$ cat src/rtl/s7_pkg.sv
// s7_pkg: shared definitions for the 7-segment capture path.
//   - SEG_0 .. SEG_9, SEG_BLANK : segment patterns (bit0 = a .. bit6 = g, 1 = lit)
//   - BCD_BLANK                 : BCD code reported for a blank digit
//   - dwell_state_t             : dwell FSM encoding (IDLE / SETTLE / HELD)
//   - one_hot32()               : true when exactly one bit of the vector is set
package s7_pkg;

  localparam logic [6:0] SEG_0     = 7'h3F;
  localparam logic [6:0] SEG_1     = 7'h06;
  localparam logic [6:0] SEG_2     = 7'h5B;
  localparam logic [6:0] SEG_3     = 7'h4F;
  localparam logic [6:0] SEG_4     = 7'h66;
  localparam logic [6:0] SEG_5     = 7'h6D;
  localparam logic [6:0] SEG_6     = 7'h7D;
  localparam logic [6:0] SEG_7     = 7'h07;
  localparam logic [6:0] SEG_8     = 7'h7F;
  localparam logic [6:0] SEG_9     = 7'h6F;
  localparam logic [6:0] SEG_BLANK = 7'h00;

  localparam logic [3:0] BCD_BLANK = 4'hF;

  typedef enum logic [1:0] {
    IDLE   = 2'd0,
    SETTLE = 2'd1,
    HELD   = 2'd2
  } dwell_state_t;

  // Narrower vectors are zero-extended by the caller; a zero vector is not one-hot.
  function automatic logic one_hot32(input logic [31:0] v);
    return (v != 32'd0) && ((v & (v - 32'd1)) == 32'd0);
  endfunction

endpackage

$ cat src/rtl/s7_seg2bcd.sv
// s7_seg2bcd: combinational 7-segment pattern to BCD decoder.
//   segments : input  7-bit pattern (bit0 = a .. bit6 = g)
//   valid    : output 1 when the pattern is a digit 0-9 or blank
//   bcd      : output decoded value (blank -> 4'hF, 4'h0 when invalid)
module s7_seg2bcd
  import s7_pkg::*;
(
  input  logic [6:0] segments,
  output logic       valid,
  output logic [3:0] bcd
);

  // Pattern lookup; anything outside the table is flagged invalid.
  always_comb begin
    valid = 1'b1;
    bcd   = 4'h0;
    case (segments)
      SEG_0:     bcd = 4'd0;
      SEG_1:     bcd = 4'd1;
      SEG_2:     bcd = 4'd2;
      SEG_3:     bcd = 4'd3;
      SEG_4:     bcd = 4'd4;
      SEG_5:     bcd = 4'd5;
      SEG_6:     bcd = 4'd6;
      SEG_7:     bcd = 4'd7;
      SEG_8:     bcd = 4'd8;
      SEG_9:     bcd = 4'd9;
      SEG_BLANK: bcd = BCD_BLANK;
      default: begin
        valid = 1'b0;
        bcd   = 4'h0;
      end
    endcase
  end

endmodule

$ cat src/rtl/s7_segment_capture.sv
// s7_segment_capture: reconstructs the BCD digits shown on a multiplexed
// 7-segment bus. A (select, segments) pair must stay unchanged for
// STABLE_CYCLES samples before it is evaluated once; a frame is published
// once every digit has been captured.
//   i_clk, i_rst     : clock, asynchronous active-high reset
//   i_segments       : segment pattern (bit0 = a .. bit6 = g)
//   i_segments_sel   : one-hot digit select, bit k = digit k
//   o_bcd_data       : last complete frame, nibble k = digit k
//   o_valid          : frame is newer than TIMEOUT_CYCLES
//   o_frame_stb      : one-cycle pulse when o_bcd_data updates
//   o_err            : one-cycle pulse on invalid pattern or multi-hot select
// Optional: define S7_SEGMENT_CAPTURE_SYNC_EN to add 2-flop input
// synchronizers (all latencies grow by 2 cycles).
module s7_segment_capture
  import s7_pkg::*;
#(
  parameter int DISPLAYS_NUM   = 6,
  parameter int STABLE_CYCLES  = 4,
  parameter int TIMEOUT_CYCLES = 1048576
) (
  input  logic                      i_clk,
  input  logic                      i_rst,
  input  logic [6:0]                i_segments,
  input  logic [DISPLAYS_NUM-1:0]   i_segments_sel,
  output logic [4*DISPLAYS_NUM-1:0] o_bcd_data,
  output logic                      o_valid,
  output logic                      o_frame_stb,
  output logic                      o_err
);

  localparam int CNT_W = $clog2(STABLE_CYCLES + 1);
  localparam int TO_W  = $clog2(TIMEOUT_CYCLES + 1);
  localparam logic [CNT_W-1:0]        CNT_ZERO    = CNT_W'(0);
  localparam logic [CNT_W-1:0]        CNT_ONE     = CNT_W'(1);
  localparam logic [CNT_W-1:0]        STABLE_LAST = CNT_W'(STABLE_CYCLES);
  localparam logic [TO_W-1:0]         TO_ZERO     = TO_W'(0);
  localparam logic [TO_W-1:0]         TO_ONE      = TO_W'(1);
  localparam logic [TO_W-1:0]         TO_LAST     = TO_W'(TIMEOUT_CYCLES);
  localparam logic [DISPLAYS_NUM-1:0] SEL_ZERO    = {DISPLAYS_NUM{1'b0}};
  localparam logic [DISPLAYS_NUM-1:0] MASK_FULL   = {DISPLAYS_NUM{1'b1}};

  logic [6:0]              seg_s;
  logic [DISPLAYS_NUM-1:0] sel_s;

`ifdef S7_SEGMENT_CAPTURE_SYNC_EN
  logic [6:0]              seg_meta_r, seg_sync_r;
  logic [DISPLAYS_NUM-1:0] sel_meta_r, sel_sync_r;

  // Two-flop synchronizers for an asynchronous display source.
  always_ff @(posedge i_clk or posedge i_rst) begin
    if (i_rst) begin
      seg_meta_r <= 7'h00;
      seg_sync_r <= 7'h00;
      sel_meta_r <= SEL_ZERO;
      sel_sync_r <= SEL_ZERO;
    end else begin
      seg_meta_r <= i_segments;
      seg_sync_r <= seg_meta_r;
      sel_meta_r <= i_segments_sel;
      sel_sync_r <= sel_meta_r;
    end
  end

  assign seg_s = seg_sync_r;
  assign sel_s = sel_sync_r;
`else
  assign seg_s = i_segments;
  assign sel_s = i_segments_sel;
`endif

  dwell_state_t            state_r, state_nx;
  logic [CNT_W-1:0]        cnt_r, cnt_nx;
  logic [DISPLAYS_NUM-1:0] lat_sel_r, lat_sel_nx;
  logic [6:0]              lat_seg_r, lat_seg_nx;
  logic                    eval_s;
  logic                    pair_same_s;

  assign pair_same_s = (sel_s == lat_sel_r) && (seg_s == lat_seg_r);

  // Dwell FSM next state: a new pair restarts the count at 1, and the
  // cycle the count reaches STABLE_CYCLES is the single evaluation cycle.
  always_comb begin
    state_nx   = state_r;
    cnt_nx     = cnt_r;
    lat_sel_nx = lat_sel_r;
    lat_seg_nx = lat_seg_r;
    eval_s     = 1'b0;
    if (sel_s == SEL_ZERO) begin
      state_nx = IDLE;
      cnt_nx   = CNT_ZERO;
    end else if ((state_r == IDLE) || !pair_same_s) begin
      lat_sel_nx = sel_s;
      lat_seg_nx = seg_s;
      cnt_nx     = CNT_ONE;
      if (CNT_ONE == STABLE_LAST) begin
        eval_s   = 1'b1;
        state_nx = HELD;
      end else begin
        state_nx = SETTLE;
      end
    end else begin
      case (state_r)
        SETTLE: begin
          cnt_nx = cnt_r + CNT_ONE;
          if (cnt_nx == STABLE_LAST) begin
            eval_s   = 1'b1;
            state_nx = HELD;
          end else begin
            state_nx = SETTLE;
          end
        end
        HELD:    state_nx = HELD;
        default: begin
          state_nx = IDLE;
          cnt_nx   = CNT_ZERO;
        end
      endcase
    end
  end

  // Dwell FSM registers.
  always_ff @(posedge i_clk or posedge i_rst) begin
    if (i_rst) begin
      state_r   <= IDLE;
      cnt_r     <= CNT_ZERO;
      lat_sel_r <= SEL_ZERO;
      lat_seg_r <= 7'h00;
    end else begin
      state_r   <= state_nx;
      cnt_r     <= cnt_nx;
      lat_sel_r <= lat_sel_nx;
      lat_seg_r <= lat_seg_nx;
    end
  end

  logic       dec_valid_s;
  logic [3:0] dec_bcd_s;
  logic       sel_onehot_s;

  s7_seg2bcd u_seg2bcd (
    .segments (seg_s),
    .valid    (dec_valid_s),
    .bcd      (dec_bcd_s)
  );

  assign sel_onehot_s = one_hot32(32'(sel_s));

  logic [DISPLAYS_NUM-1:0][3:0] shadow_r, shadow_nx;
  logic [DISPLAYS_NUM-1:0][3:0] bcd_r, bcd_nx;
  logic [DISPLAYS_NUM-1:0]      mask_r, mask_nx;
  logic [TO_W-1:0]              to_cnt_r, to_cnt_nx;
  logic                         valid_r, valid_nx;
  logic                         stb_r, stb_nx;
  logic                         err_r, err_nx;
  logic                         frame_done_s;

  assign frame_done_s = (mask_r == MASK_FULL);

  // Capture, frame publication and timeout. Clears happen first so a
  // capture in the same cycle lands in the fresh mask.
  always_comb begin
    shadow_nx = shadow_r;
    bcd_nx    = bcd_r;
    mask_nx   = mask_r;
    to_cnt_nx = to_cnt_r;
    valid_nx  = valid_r;
    stb_nx    = 1'b0;
    err_nx    = 1'b0;
    if (frame_done_s) begin
      bcd_nx    = shadow_r;
      valid_nx  = 1'b1;
      stb_nx    = 1'b1;
      to_cnt_nx = TO_ZERO;
      mask_nx   = SEL_ZERO;
    end else if (to_cnt_r != TO_LAST) begin
      to_cnt_nx = to_cnt_r + TO_ONE;
      if (to_cnt_nx == TO_LAST) begin
        valid_nx = 1'b0;
        mask_nx  = SEL_ZERO;
      end else begin
        valid_nx = valid_r;
      end
    end else begin
      to_cnt_nx = to_cnt_r;
    end
    if (eval_s) begin
      if (sel_onehot_s && dec_valid_s) begin
        mask_nx = mask_nx | sel_s;
        for (int k = 0; k < DISPLAYS_NUM; k++) begin
          shadow_nx[k] = sel_s[k] ? dec_bcd_s : shadow_r[k];
        end
      end else begin
        err_nx = 1'b1;
      end
    end else begin
      err_nx = 1'b0;
    end
  end

  // Datapath and output registers.
  always_ff @(posedge i_clk or posedge i_rst) begin
    if (i_rst) begin
      shadow_r <= '{default: 4'h0};
      bcd_r    <= '{default: 4'h0};
      mask_r   <= SEL_ZERO;
      to_cnt_r <= TO_ZERO;
      valid_r  <= 1'b0;
      stb_r    <= 1'b0;
      err_r    <= 1'b0;
    end else begin
      shadow_r <= shadow_nx;
      bcd_r    <= bcd_nx;
      mask_r   <= mask_nx;
      to_cnt_r <= to_cnt_nx;
      valid_r  <= valid_nx;
      stb_r    <= stb_nx;
      err_r    <= err_nx;
    end
  end

  assign o_bcd_data  = bcd_r;
  assign o_valid     = valid_r;
  assign o_frame_stb = stb_r;
  assign o_err       = err_r;

endmodule
$ cat config.mk
export PLATFORM = ihp-sg13g2
export DESIGN_NAME = s7_segment_capture
export DESIGN_NICKNAME = d
export VERILOG_FILES = /design/src/rtl/s7_pkg.sv /design/src/rtl/s7_seg2bcd.sv /design/src/rtl/s7_segment_capture.sv
export SDC_FILE = /design/constraint.sdc
export NUM_CORES = 1
export LEC_CHECK = 0
export BUFFER_PORTS_ARGS = -buffer_cell sg13g2_buf_2
export CAP_MARGIN = 20
export CORE_MARGIN = 20
export CORE_UTILIZATION = 50
export CTS_CLUSTER_SIZE = 5
export DETAILED_ROUTE_END_ITERATION = 12
export GPL_TIMING_DRIVEN = 0
export MAX_ROUTING_LAYER = Metal4
export PLACE_DENSITY_LB_ADDON = 0.12
export SETUP_SLACK_MARGIN = 0.2
export SLEW_MARGIN = 10
export SYNTH_ARGS = -nofsm -noshare
export SYNTH_HDL_FRONTEND = slang
export SYNTH_HIERARCHICAL = 1
export SYNTH_SLANG_ARGS = --single-unit
export TNS_END_PERCENT = 10
$ cat constraint.sdc
create_clock -name i_clk -period 4.69 [get_ports i_clk]
set_input_delay 0.469 -clock i_clk [delete_from_list [all_inputs] [get_ports i_clk]]
set_output_delay 0.469 -clock i_clk [all_outputs]
set_load 0.01 [all_outputs]
# Yosys cells after proc, flatten, opt, wreduce, memory -nomap -nowiden
# Index checks and enable logic that the tools add are counted.
[totals]
reg_bits = 96
in_bits = 15
out_inout_bits = 27
wordCells = 93
[op_classes]
add_sub_neg = 3
n_eq_ne = 19
muxes = 26
bitwise = 3
reduce_logical = 21
[ops]
columns = ["op", "n"]
rows = [
  ["== test 7 bit (second input constant)", 7],
  ["2-to-1 mux 21 bit", 2],
  ["case mux 4 bit (10 select lines)", 1],
  ["bitwise AND 6 x 32 -> 32 bit", 1],
  ["logical NOT 32 bit", 1],
  ["2-to-1 mux 6 bit", 5],
  ["adder 21 x 1 -> 21 bit (second input constant)", 1],
  ["== test 21 bit (second input constant)", 1],
  ["!= test 21 bit (second input constant)", 1],
  ["AND reduction 3 bit", 6],
  ["== test 7 x 3 -> 1 bit (second input constant)", 2],
  ["2-to-1 mux 1 bit", 11],
  ["OR reduction 11 bit", 1],
  ["== test 7 x 6 -> 1 bit (second input constant)", 1],
  ["== test 7 bit", 1],
  ["logical NOT 7 bit", 1],
  ["subtractor 6 x 1 -> 7 bit (second input constant)", 1],
  ["== test 6 bit", 1],
  ["== test 6 bit (second input constant)", 1],
  ["logical NOT 6 bit", 1],
  ["2-to-1 mux 2 bit", 3],
  ["2-to-1 mux 3 bit", 2],
  ["bitwise OR 6 bit", 1],
  ["case mux 3 bit (2 select lines)", 1],
  ["other kinds (14)", 18],
]

# Logic depth before layout (Yosys ltp)
# Gate-level depths: netlist of run 1.
[logic_depth]
word_depth = 8
depth_mapped = 10
depth_no_buf = 8

# Cells and area by module
# The synthesis of run 1 kept the hierarchy.
[by_module_without_submodules]
columns = ["mod", "instances", "cells_per_inst", "area_per_inst_um2", "seq_area_each_um2"]
rows = [
  ["s7_segment_capture", 1, 360, 7820.1, 4702.9],
  ["s7_seg2bcd", 1, 35, 382.8, 0.0],
]

# Worst setup path after synthesis of run 1
# OpenSTA, ideal clock, no wires.
[synth_timing]
kind = "input-to-reg"
start = "input port i_segments[0]"
end = "register shadow_r[12] (netlist bit)"
setup_ns = 0.119
t_arrival_ns = 1.605
t_required_ns = 4.571
slack_ns = 2.966
path_stages = 9
path_buffers = 1
cell_sequence = "and2_1 a22oi_1 o21ai_1 nand3b_1 o21ai_1 nor4_2 nand4_1 buf_2 mux2_1"
[synth_via]
word_cells_on_any_way = 22
classes_between = "eq/ne: 11; mux: 4; reduce/logical: 7"
[synth_lines]
columns = ["item", "line", "rtl"]
rows = [
  ["start: declaration", "s7_segment_capture.sv:23", "input logic [6:0] i_segments,"],
  ["== test 7 x 6 -> 1 bit (tied with other cells)", "s7_seg2bcd.sv:17", "case (segments)"],
  ["OR reduction 11 bit (no source line) (*)", "--", ""],
  ["2-to-1 mux 1 bit (*)", "s7_seg2bcd.sv:17", ""],
  ["net dec_valid_s", "s7_segment_capture.sv:136", "logic dec_valid_s;"],
  ["logical AND 1 bit (*)", "s7_segment_capture.sv:187", "if (sel_onehot_s && dec_valid_s) begin"],
  ["AND reduction 3 bit (no source line) (*)", "--", ""],
  ["end signal: assignment", "s7_segment_capture.sv:211", "shadow_r <= shadow_nx;"],
  ["end: declaration", "s7_segment_capture.sv:148", "logic [DISPLAYS_NUM-1:0][3:0] shadow_r, shadow_nx;"],
]
# The timed path passes the listed nets; every way through them passes the cells marked *.
# A chain may end at the register's enable or synchronous reset.

# Worst setup path in the final report of run 1
[layout_timing]
start = "input port i_segments[2]"
end = "register shadow_r[12] (netlist bit)"
# The elaborated chain is that of the path after synthesis.

==> results.json, run 1 <==
{
  "syn-instance-count": 395,
  "hold_violations": 0,
  "viasPerCell": 6.41,
  "layout_setup_ws_ns": 2.57,
  "netlist_top_cells_area": "dfrbpq_1 (57%), mux2_1 (13%), xnor2_1 (3.2%), nor2_1 (3.0%), xor2_1 (2.1%)",
  "vdd_ir_drop_max_uv": 1390,
  "critPathMaxStageDelay_ns": 0.40,
  "setup_tns_ns": 0,
  "hold_buffers": 0,
  "fp.dieH_um": 168,
  "crit_chain": "buf_2 > buf_16 > buf_1 > nand3_1 > o21ai_1 > nand3b_1 > o21ai_1 > nor4_2 > nand4_1 > buf_2 > mux2_1",
  "setup_viol": 0,
  "tritoncts": "built",
  "coreArea_um2": 15900,
  "synth_warnings": 4,
  "path_clk_slew_ns": 0.03,
  "drv_cap": 0,
  "cts.sinks": 96,
  "cts_setup_buffers": 0,
  "place_ws_ns": 2.21,
  "drt_iter0_drc": 158,
  "crit_buf_inv": 4,
  "worstMarginPinSlew_ns": 0.559,
  "wl_metal4_um": 120,
  "drv_slew": 0,
  "relSlewSlack_pct": 77.7,
  "clock.fmax_ghz": 0.471,
  "rows": 33,
  "synth_top_cell_area_share_pct": 57.3,
  "stdcell_count": 481,
  "critPathMaxFanout": 8,
  "areaGrowthSynthToFinish_pct": 11.8,
  "crit_family": "simple AND/OR/NAND/NOR gates",
  "skew_ns": 0.0112,
  "failed_checks": "max-fanout violations",
  "antenna_found_initial": 0,
  "gr-total-overflow": 0,
  "cpMaxStageDelayCell": "o21ai_1",
  "p_per_area_nw_per_um2": 175,
  "io_pins": 42,
  "avgSynthCellArea_um2": 20.8,
  "nets": 498,
  "criticalPathCategory": "in -> reg",
  "status": "complete, but fails checks",
  "clk_latency_ns": 0.34,
  "netlist_area_um2": 8200,
  "yosysSeqAreaShare_pct": 57.3,
  "min_period_ns": 2.12,
  "yosys_most_used_dff": "dfrbpq_1",
  "die_area_um2": 28300,
  "yosysTopAreaCell": "dfrbpq_1",
  "dp_cells": 464,
  "syn-num-nets": 410,
  "drive_gt1_share_pct": 16.2,
  "grt_first_pass_wirelength_um": 21200,
  "h-tree-depth": 4,
  "p_leak_nw": 477,
  "crit_arrival_ns": 2.34,
  "postRouteAntennaNets": 0,
  "wl_metal2_um": 6850,
  "synth.distinct_cells": 35,
  "holdWs_ns": 0.292,
  "place_hpwl_um": 9900,
  "wl_metal3_um": 6200,
  "io_buffer_count": 41,
  "grtUsageTotal_pct": 9.15,
  "fin_crit_sh_pct": 45.2,
  "cts_resized": 0,
  "clockBufferDepth": 2,
  "cts-root-buf": "buf_4",
  "taps": 0,
  "start_util_pct": 51.5,
  "drt_wl_total_um": 13200,
  "antennaDiodeCount": 0,
  "rsz0062_at_grt": "no",
  "grt_max_degree": 17,
  "die_w_um": 168,
  "cts_inserted_buffers": 17,
  "hold_path.class": "reg -> reg",
  "drt_first_pass_iters": 4,
  "ys_ff_latch": 96,
  "dr_total_vias": 3081,
  "gp_congestion": 0.612,
  "route.detailed.drc": 0,
  "grt_pass1_vias": 3355,
  "wire_per_inst_um": 27.4,
  "start_kind": "input pin",
  "worstSetupEndpointType": "flop",
  "cp.required_ns": 4.90,
  "drv_fanout": 1
}
metal layers:
metal	GRT usage (%)	vias to the layer above	part of all wire [%]
Metal4	0	0	0.91
Metal3	10.8	30	47
Metal1	-	1631	-
Metal2	16.1	1420	52
Metal5	-	-	0
synthesized netlist by cell type (9+ instances only):
| cell type | number |
|---|---|
| nand2_1 | 21 |
| mux2_1 | 61 |
| xnor2_1 | 18 |
| dfrbpq_1 | 96 |
| nor2_1 | 34 |
| nor4_1 | 9 |
| nor3_1 | 15 |
| inv_1 | 18 |
| nand3_1 | 18 |
| xor2_1 | 12 |
| buf_1 | 9 |
| o21ai_1 | 14 |
| nand4_1 | 12 |
metrics by stage:
step	instance area [µm²]	total power (W)	util, %
2_1_floorplan	8200	0.00115	-
3_3_place_gp	8570	0.00117	53.8
3_5_place_dp	8780	0.00117	55.1
4_1_cts	9170	0.00162	57.6
5_1_grt	9170	0.00164	57.6
6_report	9170	0.00161	57.6
power breakdown:
part	switching (W)	total (W)	internal (W)
Sequential	0.00000235	0.00110	0.00110
Combinational	0.0000312	0.0000501	0.0000188
Clock	0.000195	0.000452	0.000257
logic make-up (layout without fill, tap and decap cells):
| logic type | Yosys count | count (layout) | share of synthesized area [%] |
|---|---|---|---|
| AOI/OAI and AO/OA | 27 | 27 | 3.36 |
| muxes | 61 | 61 | 13.5 |
| xor gates and xnor gates | 30 | 30 | 5.31 |
| and+or+nand+nor | 144 | 144 | 16.7 |
| DFF | 96 | 96 | 57.3 |
| buffers and inverters | 37 | 123 | 3.78 |
final timing paths:
check	start	endpoint	slack [ns]	cells past startpoint
worst max-delay path	i_segments[2]	shadow_r[12]$_DFFE_PP0P_	2.57	11
worst min-delay path	mask_r[1]$_DFF_PP0_	mask_r[1]$_DFF_PP0_	0.29	2
worst max register to register	lat_seg_r[5]$_DFFE_PP0P_	lat_sel_r[0]$_DFFE_PP0P_	2.97	10
worst min register to register	mask_r[1]$_DFF_PP0_	mask_r[1]$_DFF_PP0_	0.29	2
max in group asynchronous	i_rst	mask_r[0]$_DFF_PP0_	3.57	5
min in group asynchronous	i_rst	to_cnt_r[19]$_DFFE_PP0P_	0.57	3
final cells by class:
class / count / area (µm²)
fillers: 821 / 6760
flip-flops and latches: 96 / 4700
multi-input cells: 262 / 3190
repair buffers: 69 / 575
clock buffers: 17 / 392
plain buffers: 19 / 212
inverters: 18 / 98.0
cells in the final DEF, fill, tap and decap left out, drive strengths merged, types with 4 or more instances in the layout:
master and n:
nand4 12, nand3 18, xor2 12, dfrbpq 96, buf 105, nand2 22, xnor2 18, nor3 18
inv 18, and4 4, nor2b 7, o21ai 14, mux2 61, nor4 12, a21oi 5, nor2 36
worst register-to-register path, stage delays in order (launching register included):
cell,delay [ns]
dfrbpq_1,0.19
nor2b_1,0.08
nor3_1,0.15
and4_1,0.19
buf_2,0.08
buf_1,0.16
a21o_1,0.15
buf_4,0.10
buf_8,0.08
buf_1,0.22
mux2_1,0.22
registers in the layout (all words and copies together) (netlist names):
signal       flops
o_bcd_data      24
shadow_r        24
to_cnt_r        21
lat_seg_r        7
lat_sel_r        6
mask_r           6
cnt_r            3
state_r          2
o_err            1
o_frame_stb      1
o_valid          1
(Power assumes the default switching activity.)
==> run 2: changes to the inputs <==
==> constraint.sdc (replaced) <==
create_clock -name i_clk -period 2.02 [get_ports i_clk]
set_input_delay 0.202 -clock i_clk [delete_from_list [all_inputs] [get_ports i_clk]]
set_output_delay 0.202 -clock i_clk [all_outputs]
set_load 0.01 [all_outputs]
==> run 2 against run 1 <==
  * Clock skew decreased by 0.0031 ns
  * Setup slack got worse by 2.3 ns
  * Sequential share of layout area fell by 0.13 points
  * Combinational power is 130% higher
  * Wire length about the same
  * Die area unchanged
  * Total power grew 130%
  * The flow still finishes with violations (max-fanout violations)
==> results.json, run 2 (same netlist as run 1, synthesis figures left out) <==
{
  "min_period_ns": 1.74,
  "drv_slew": 0,
  "final_cell_mix": "dfrbpq_1 (96), mux2_1 (61), buf_2 (48)",
  "route.detailed.drc": 0,
  "io_buffer_count": 41,
  "final_util_pct": 57.7,
  "gr-total-overflow": 0,
  "dp_cells": 465,
  "wl_metal4_um": 100,
  "worstSetupEndpointType": "flop",
  "drv_cap": 0,
  "drt_iter0_drc": 113,
  "antenna_found_initial": 0,
  "clockBufferDepth": 2,
  "clock.fmax_ghz": 0.574,
  "cts_resized": 0,
  "fin_crit_sh_pct": 86.2,
  "rows": 33,
  "status": "complete, but fails checks",
  "worstMarginPinSlew_ns": 0.611,
  "postLayoutCellArea_um2": 9190,
  "grt_max_degree": 17,
  "stdcell_count": 484,
  "rsz0062_at_grt": "yes",
  "critPathMaxFanout": 8,
  "vdd_ir_drop_max_uv": 5550,
  "final_common_cell": "dfrbpq_1",
  "antennaDiodeCount": 0,
  "grtUsageTotal_pct": 9.18,
  "cpMaxStageDelayCell": "mux2_1",
  "tritoncts": "built",
  "drt_first_pass_iters": 4,
  "fp.dieH_um": 168,
  "grt_pass1_vias": 3318,
  "clk_latency_ns": 0.33,
  "drt_wl_total_um": 13200,
  "drive_gt1_share_pct": 16.3,
  "post_dp_cell_area_um2": 8790,
  "start_util_pct": 51.5,
  "postRouteAntennaNets": 0,
  "die_area_um2": 28300,
  "coreArea_um2": 15900,
  "cts_inserted_buffers": 17,
  "setup_tns_ns": 0,
  "cts-root-buf": "buf_4",
  "io_pins": 42,
  "viasPerCell": 6.43,
  "cts_setup_buffers": 0,
  "dr_total_vias": 3110,
  "gp_congestion": 0.611,
  "place_hpwl_um": 10000,
  "grt_first_pass_wirelength_um": 21300,
  "crit_chain": "nor2b_1 > nor3_1 > and4_1 > buf_2 > buf_1 > a21o_1 > buf_4 > buf_8 > buf_1 > mux2_1",
  "start_kind": "flop",
  "critPathMaxStageDelay_ns": 0.22,
  "drv_fanout": 1,
  "areaGrowthSynthToFinish_pct": 12.1,
  "cts.sinks": 96,
  "skew_ns": 0.00812,
  "hold_violations": 0,
  "crit_arrival_ns": 1.96,
  "wire_per_inst_um": 27.2,
  "layout_setup_ws_ns": 0.278,
  "wl_metal2_um": 6880,
  "die_w_um": 168,
  "p_leak_nw": 475,
  "nets": 501,
  "cp_common_cell": "buf_1",
  "path_clk_slew_ns": 0.04,
  "h-tree-depth": 4,
  "place_ws_ns": -0.123,
  "failed_checks": "max-fanout violations",
  "wl_metal3_um": 6190,
  "relSlewSlack_pct": 75.6,
  "p_per_area_nw_per_um2": 405,
  "cp.required_ns": 2.24,
  "hold_path.class": "in -> reg",
  "setup_viol": 0,
  "hold_buffers": 0,
  "criticalPathCategory": "reg -> reg",
  "taps": 0
}
==> run 2: per-stage QoR <==
stage	total power, W	hold slack (ns)
5_1_grt	0.00382	0.0623
3_5_place_dp	0.00271	0.282
3_3_place_gp	0.00270	0.280
2_1_floorplan	0.00266	0.269
4_1_cts	0.00375	0.0802
6_report	0.00372	0.0931
==> run 2: layout make-up <==
cell class              count  area, µm²
plain buffers              19        212
repair buffers             72        597
clock buffers              17        392
fillers                   827       6730
multi-input cells         262       3190
inverters                  18       99.8
flip-flops and latches     96       4700
==> run 2: critical path, delay by kind of cell, from the launching register on <==
kind | cells | cell delay [ns]
buffers and inverters | 5 | 0.63
DFF | 1 | 0.19
AOI/OAI and AO/OA | 1 | 0.15
and+or+nand+nor | 3 | 0.43
muxes | 1 | 0.22
==> run 2: worst paths after layout <==
check | start | endpoint | slack, ns | cells past startpoint
setup / recovery | lat_seg_r[5]$_DFFE_PP0P_ | lat_seg_r[6]$_DFFE_PP0P_ | 0.28 | 10
hold / removal | i_segments[5] | lat_seg_r[5]$_DFFE_PP0P_ | 0.09 | 2
setup reg to reg | lat_seg_r[5]$_DFFE_PP0P_ | lat_seg_r[6]$_DFFE_PP0P_ | 0.28 | 10
hold reg to reg | mask_r[2]$_DFF_PP0_ | mask_r[2]$_DFF_PP0_ | 0.29 | 2
max in group asynchronous | i_rst | state_r[0]$_DFF_PP0_ | 1.03 | 6
min in group asynchronous | i_rst | to_cnt_r[18]$_DFFE_PP0P_ | 0.40 | 4
==> run 2: metal layers <==
metal	part of all wire [%]	global-route usage, %	up-vias
Metal3	47	11.1	28
Metal5	0	-	-
Metal4	0.76	0	0
Metal2	52	15.9	1438
Metal1	-	-	1644
==> run 2: where the power goes <==
| part | internal [W] | switching (W) |
|---|---|---|
| combinational | 0.0000443 | 0.0000725 |
| sequential | 0.00256 | 0.00000566 |
| clock | 0.000597 | 0.000444 |
| total | 0.00320 | 0.000523 |
==> run 3: changes to the inputs <==
--- a/config.mk
+++ b/config.mk
@@ -7,13 +7,17 @@
 export LEC_CHECK = 0
 export BUFFER_PORTS_ARGS = -buffer_cell sg13g2_buf_2
 export CAP_MARGIN = 20
+export CELL_PAD_IN_SITES_DETAIL_PLACEMENT = 1
+export CELL_PAD_IN_SITES_GLOBAL_PLACEMENT = 1
+export CORE_ASPECT_RATIO = 1.75
 export CORE_MARGIN = 20
-export CORE_UTILIZATION = 50
+export CORE_UTILIZATION = 49
 export CTS_CLUSTER_SIZE = 5
 export DETAILED_ROUTE_END_ITERATION = 12
 export GPL_TIMING_DRIVEN = 0
 export MAX_ROUTING_LAYER = Metal4
 export PLACE_DENSITY_LB_ADDON = 0.12
+export RECOVER_POWER = 50
 export SETUP_SLACK_MARGIN = 0.2
 export SLEW_MARGIN = 10
 export SYNTH_ARGS = -nofsm -noshare
==> run 3 against run 2 <==
  * Utilization grew 1.0 points
  * Critical path depth is the same
  * Fmax grew 5.4%
  * Worst hold slack gained 0.051 ns
  * Setup slack gained 0.089 ns
  * Global-route usage grew 1.5 points
  * Clock power grew 67%
  * Sequential power is essentially flat
  * Total power grew 19%
  * Wire length grew 15%
  * Register-to-register slack gained 0.09 ns
  * The flow still finishes with violations (max-fanout violations)
==> results.json, run 3 (same netlist as run 1, synthesis figures left out) <==
{
  "status": "complete, but fails checks",
  "failed_checks": "max-fanout violations",
  "criticalPathCategory": "reg -> reg",
  "drv_cap": 0,
  "holdWs_ns": 0.144,
  "wl_metal4_um": 170,
  "antennaDiodeCount": 0,
  "wl_metal2_um": 9840,
  "rows": 44,
  "clk_latency_ns": 0.30,
  "crit_buf_inv": 5,
  "drive_gt1_share_pct": 10.9,
  "drt_first_pass_iters": 4,
  "grt_pass1_vias": 3445,
  "drt_iter0_drc": 176,
  "p_per_area_nw_per_um2": 465,
  "fp.dieH_um": 211,
  "worstMarginPinSlew_ns": 0.604,
  "gr-total-overflow": 0,
  "taps": 0,
  "place_hpwl_um": 11800,
  "cp.required_ns": 2.20,
  "skew_ns": 0.00642,
  "path_clk_slew_ns": 0.03,
  "cts.sinks": 96,
  "nets": 502,
  "io_buffer_count": 41,
  "grt_first_pass_wirelength_um": 24600,
  "cts-root-buf": "buf_8",
  "relSlewSlack_pct": 75.9,
  "hold_path.class": "in -> reg",
  "vdd_ir_drop_max_uv": 3480,
  "worstSetupEndpointType": "flop",
  "h-tree-depth": 4,
  "setup_viol": 0,
  "wl_metal3_um": 5160,
  "viasPerCell": 6.62,
  "crit_family": "buffers and inverters",
  "cpMaxStageDelayCell": "dfrbpq_1",
  "crit_arrival_ns": 1.83,
  "start_util_pct": 50.6,
  "dr_total_vias": 3213,
  "p_leak_nw": 442,
  "cp_common_cell": "buf_2",
  "rsz0062_at_grt": "no",
  "wire_per_inst_um": 31.3,
  "clock.fmax_ghz": 0.605,
  "drv_fanout": 1,
  "areaGrowthSynthToFinish_pct": 16.0,
  "fin_crit_sh_pct": 81.8,
  "tritoncts": "built",
  "crit_chain": "nor2_1 > nor3_1 > and4_1 > buf_2 > buf_1 > a21o_1 > buf_4 > buf_8 > buf_2 > mux2_1",
  "critPathMaxFanout": 8,
  "grtUsageTotal_pct": 10.6,
  "hold_violations": 0,
  "io_pins": 42,
  "cts_inserted_buffers": 17,
  "stdcell_count": 485,
  "start_kind": "flop",
  "route.detailed.drc": 0,
  "post_dp_cell_area_um2": 8790,
  "min_period_ns": 1.65,
  "clockBufferDepth": 2,
  "dp_cells": 465,
  "postLayoutCellArea_um2": 9520,
  "die_w_um": 138,
  "final_cell_mix": "dfrbpq_1 (96), buf_1 (66), mux2_1 (61)",
  "drt_wl_total_um": 15200,
  "postRouteAntennaNets": 0,
  "die_area_um2": 29100,
  "fillers": 964,
  "critPathMaxStageDelay_ns": 0.22,
  "antenna_found_initial": 0,
  "gp_congestion": 0.626,
  "final_common_cell": "dfrbpq_1",
  "coreArea_um2": 16200,
  "drv_slew": 0,
  "grt_max_degree": 17
}
run 3: changes by cell type in the layout (fill, tap and decap cells not counted):
cell    before  now
buf_8       17    2
inv_1       17   18
buf_1       40   66
buf_16       1   17
inv_2        1    0
buf_2       48   22
run 3: worst paths after layout:
kind | start | end | slack [ns] | cells after the start
hold reg to reg | mask_r[2]$_DFF_PP0_ | mask_r[2]$_DFF_PP0_ | 0.30 | 2
hold / removal | i_segments_sel[5] | lat_sel_r[5]$_DFFE_PP0P_ | 0.14 | 3
max in group asynchronous | i_rst | o_bcd_data[10]$_DFFE_PP0P_ | 1.16 | 5
setup reg to reg | state_r[0]$_DFF_PP0_ | lat_seg_r[1]$_DFFE_PP0P_ | 0.37 | 10
setup / recovery | state_r[0]$_DFF_PP0_ | lat_seg_r[1]$_DFFE_PP0P_ | 0.37 | 10
min in group asynchronous | i_rst | shadow_r[4]$_DFFE_PP0P_ | 0.39 | 3
run 3: timing repair:
| item | in CTS | in global routing |
|---|---|---|
| pin swaps | 1 | 1 |
| setup endpoints to repair | 20 | 8 |
| gates resized for setup | 0 | 1 |
| hold buffers | 0 | 0 |
| setup buffers | 1 | 2 |
run 3: power by group:
group / internal [W] / switching, W
clock network: 0.00118 / 0.000555
logic: 0.0000454 / 0.0000760
registers: 0.00256 / 0.00000559
run 3: layer usage:
metal   share of wire [%]  global-route usage (%)  vias to the layer above
Metal2                 65                    23.5                     1524
Metal4                1.1                       0                        0
Metal1                  -                       -                     1651
Metal3                 34                    8.99                       38
Metal5                  0                       -                        -
run 3: final cells by class:
| cell class | count | area [µm²] | share of cell area, % |
|---|---|---|---|
| buffer | 19 | 212 | 2.23 |
| timing repair buffer | 73 | 564 | 5.93 |
| inverter | 18 | 98.0 | 1.03 |
| clock buffer | 17 | 749 | 7.87 |
| sequential | 96 | 4700 | 49.4 |
| multi-input combinational | 262 | 3190 | 33.5 |
run 3: worst reg2reg max path, stage delays in order, from the launching register on:
cell and delay (ns):
dfrbpq_1 0.22, nor2_1 0.07, nor3_1 0.13, and4_1 0.19, buf_2 0.09, buf_1 0.17, a21o_1 0.15, buf_4 0.11
buf_8 0.08, buf_2 0.15, mux2_1 0.19
run 3: per-stage QoR:
| step | setup TNS, ns | power (W) | worst slack [ns] | util [%] |
|---|---|---|---|---|
| global placement | 0 | 0.00270 | 0.00202 | 52.9 |
| floorplan | 0 | 0.00266 | 0.563 | - |
| CTS | 0 | 0.00445 | 0.214 | 58.9 |
| detailed placement | -4.28 | 0.00271 | -0.194 | 54.2 |
| global route | 0 | 0.00453 | 0.226 | 58.7 |
| finish | 0 | 0.00443 | 0.368 | 58.7 |
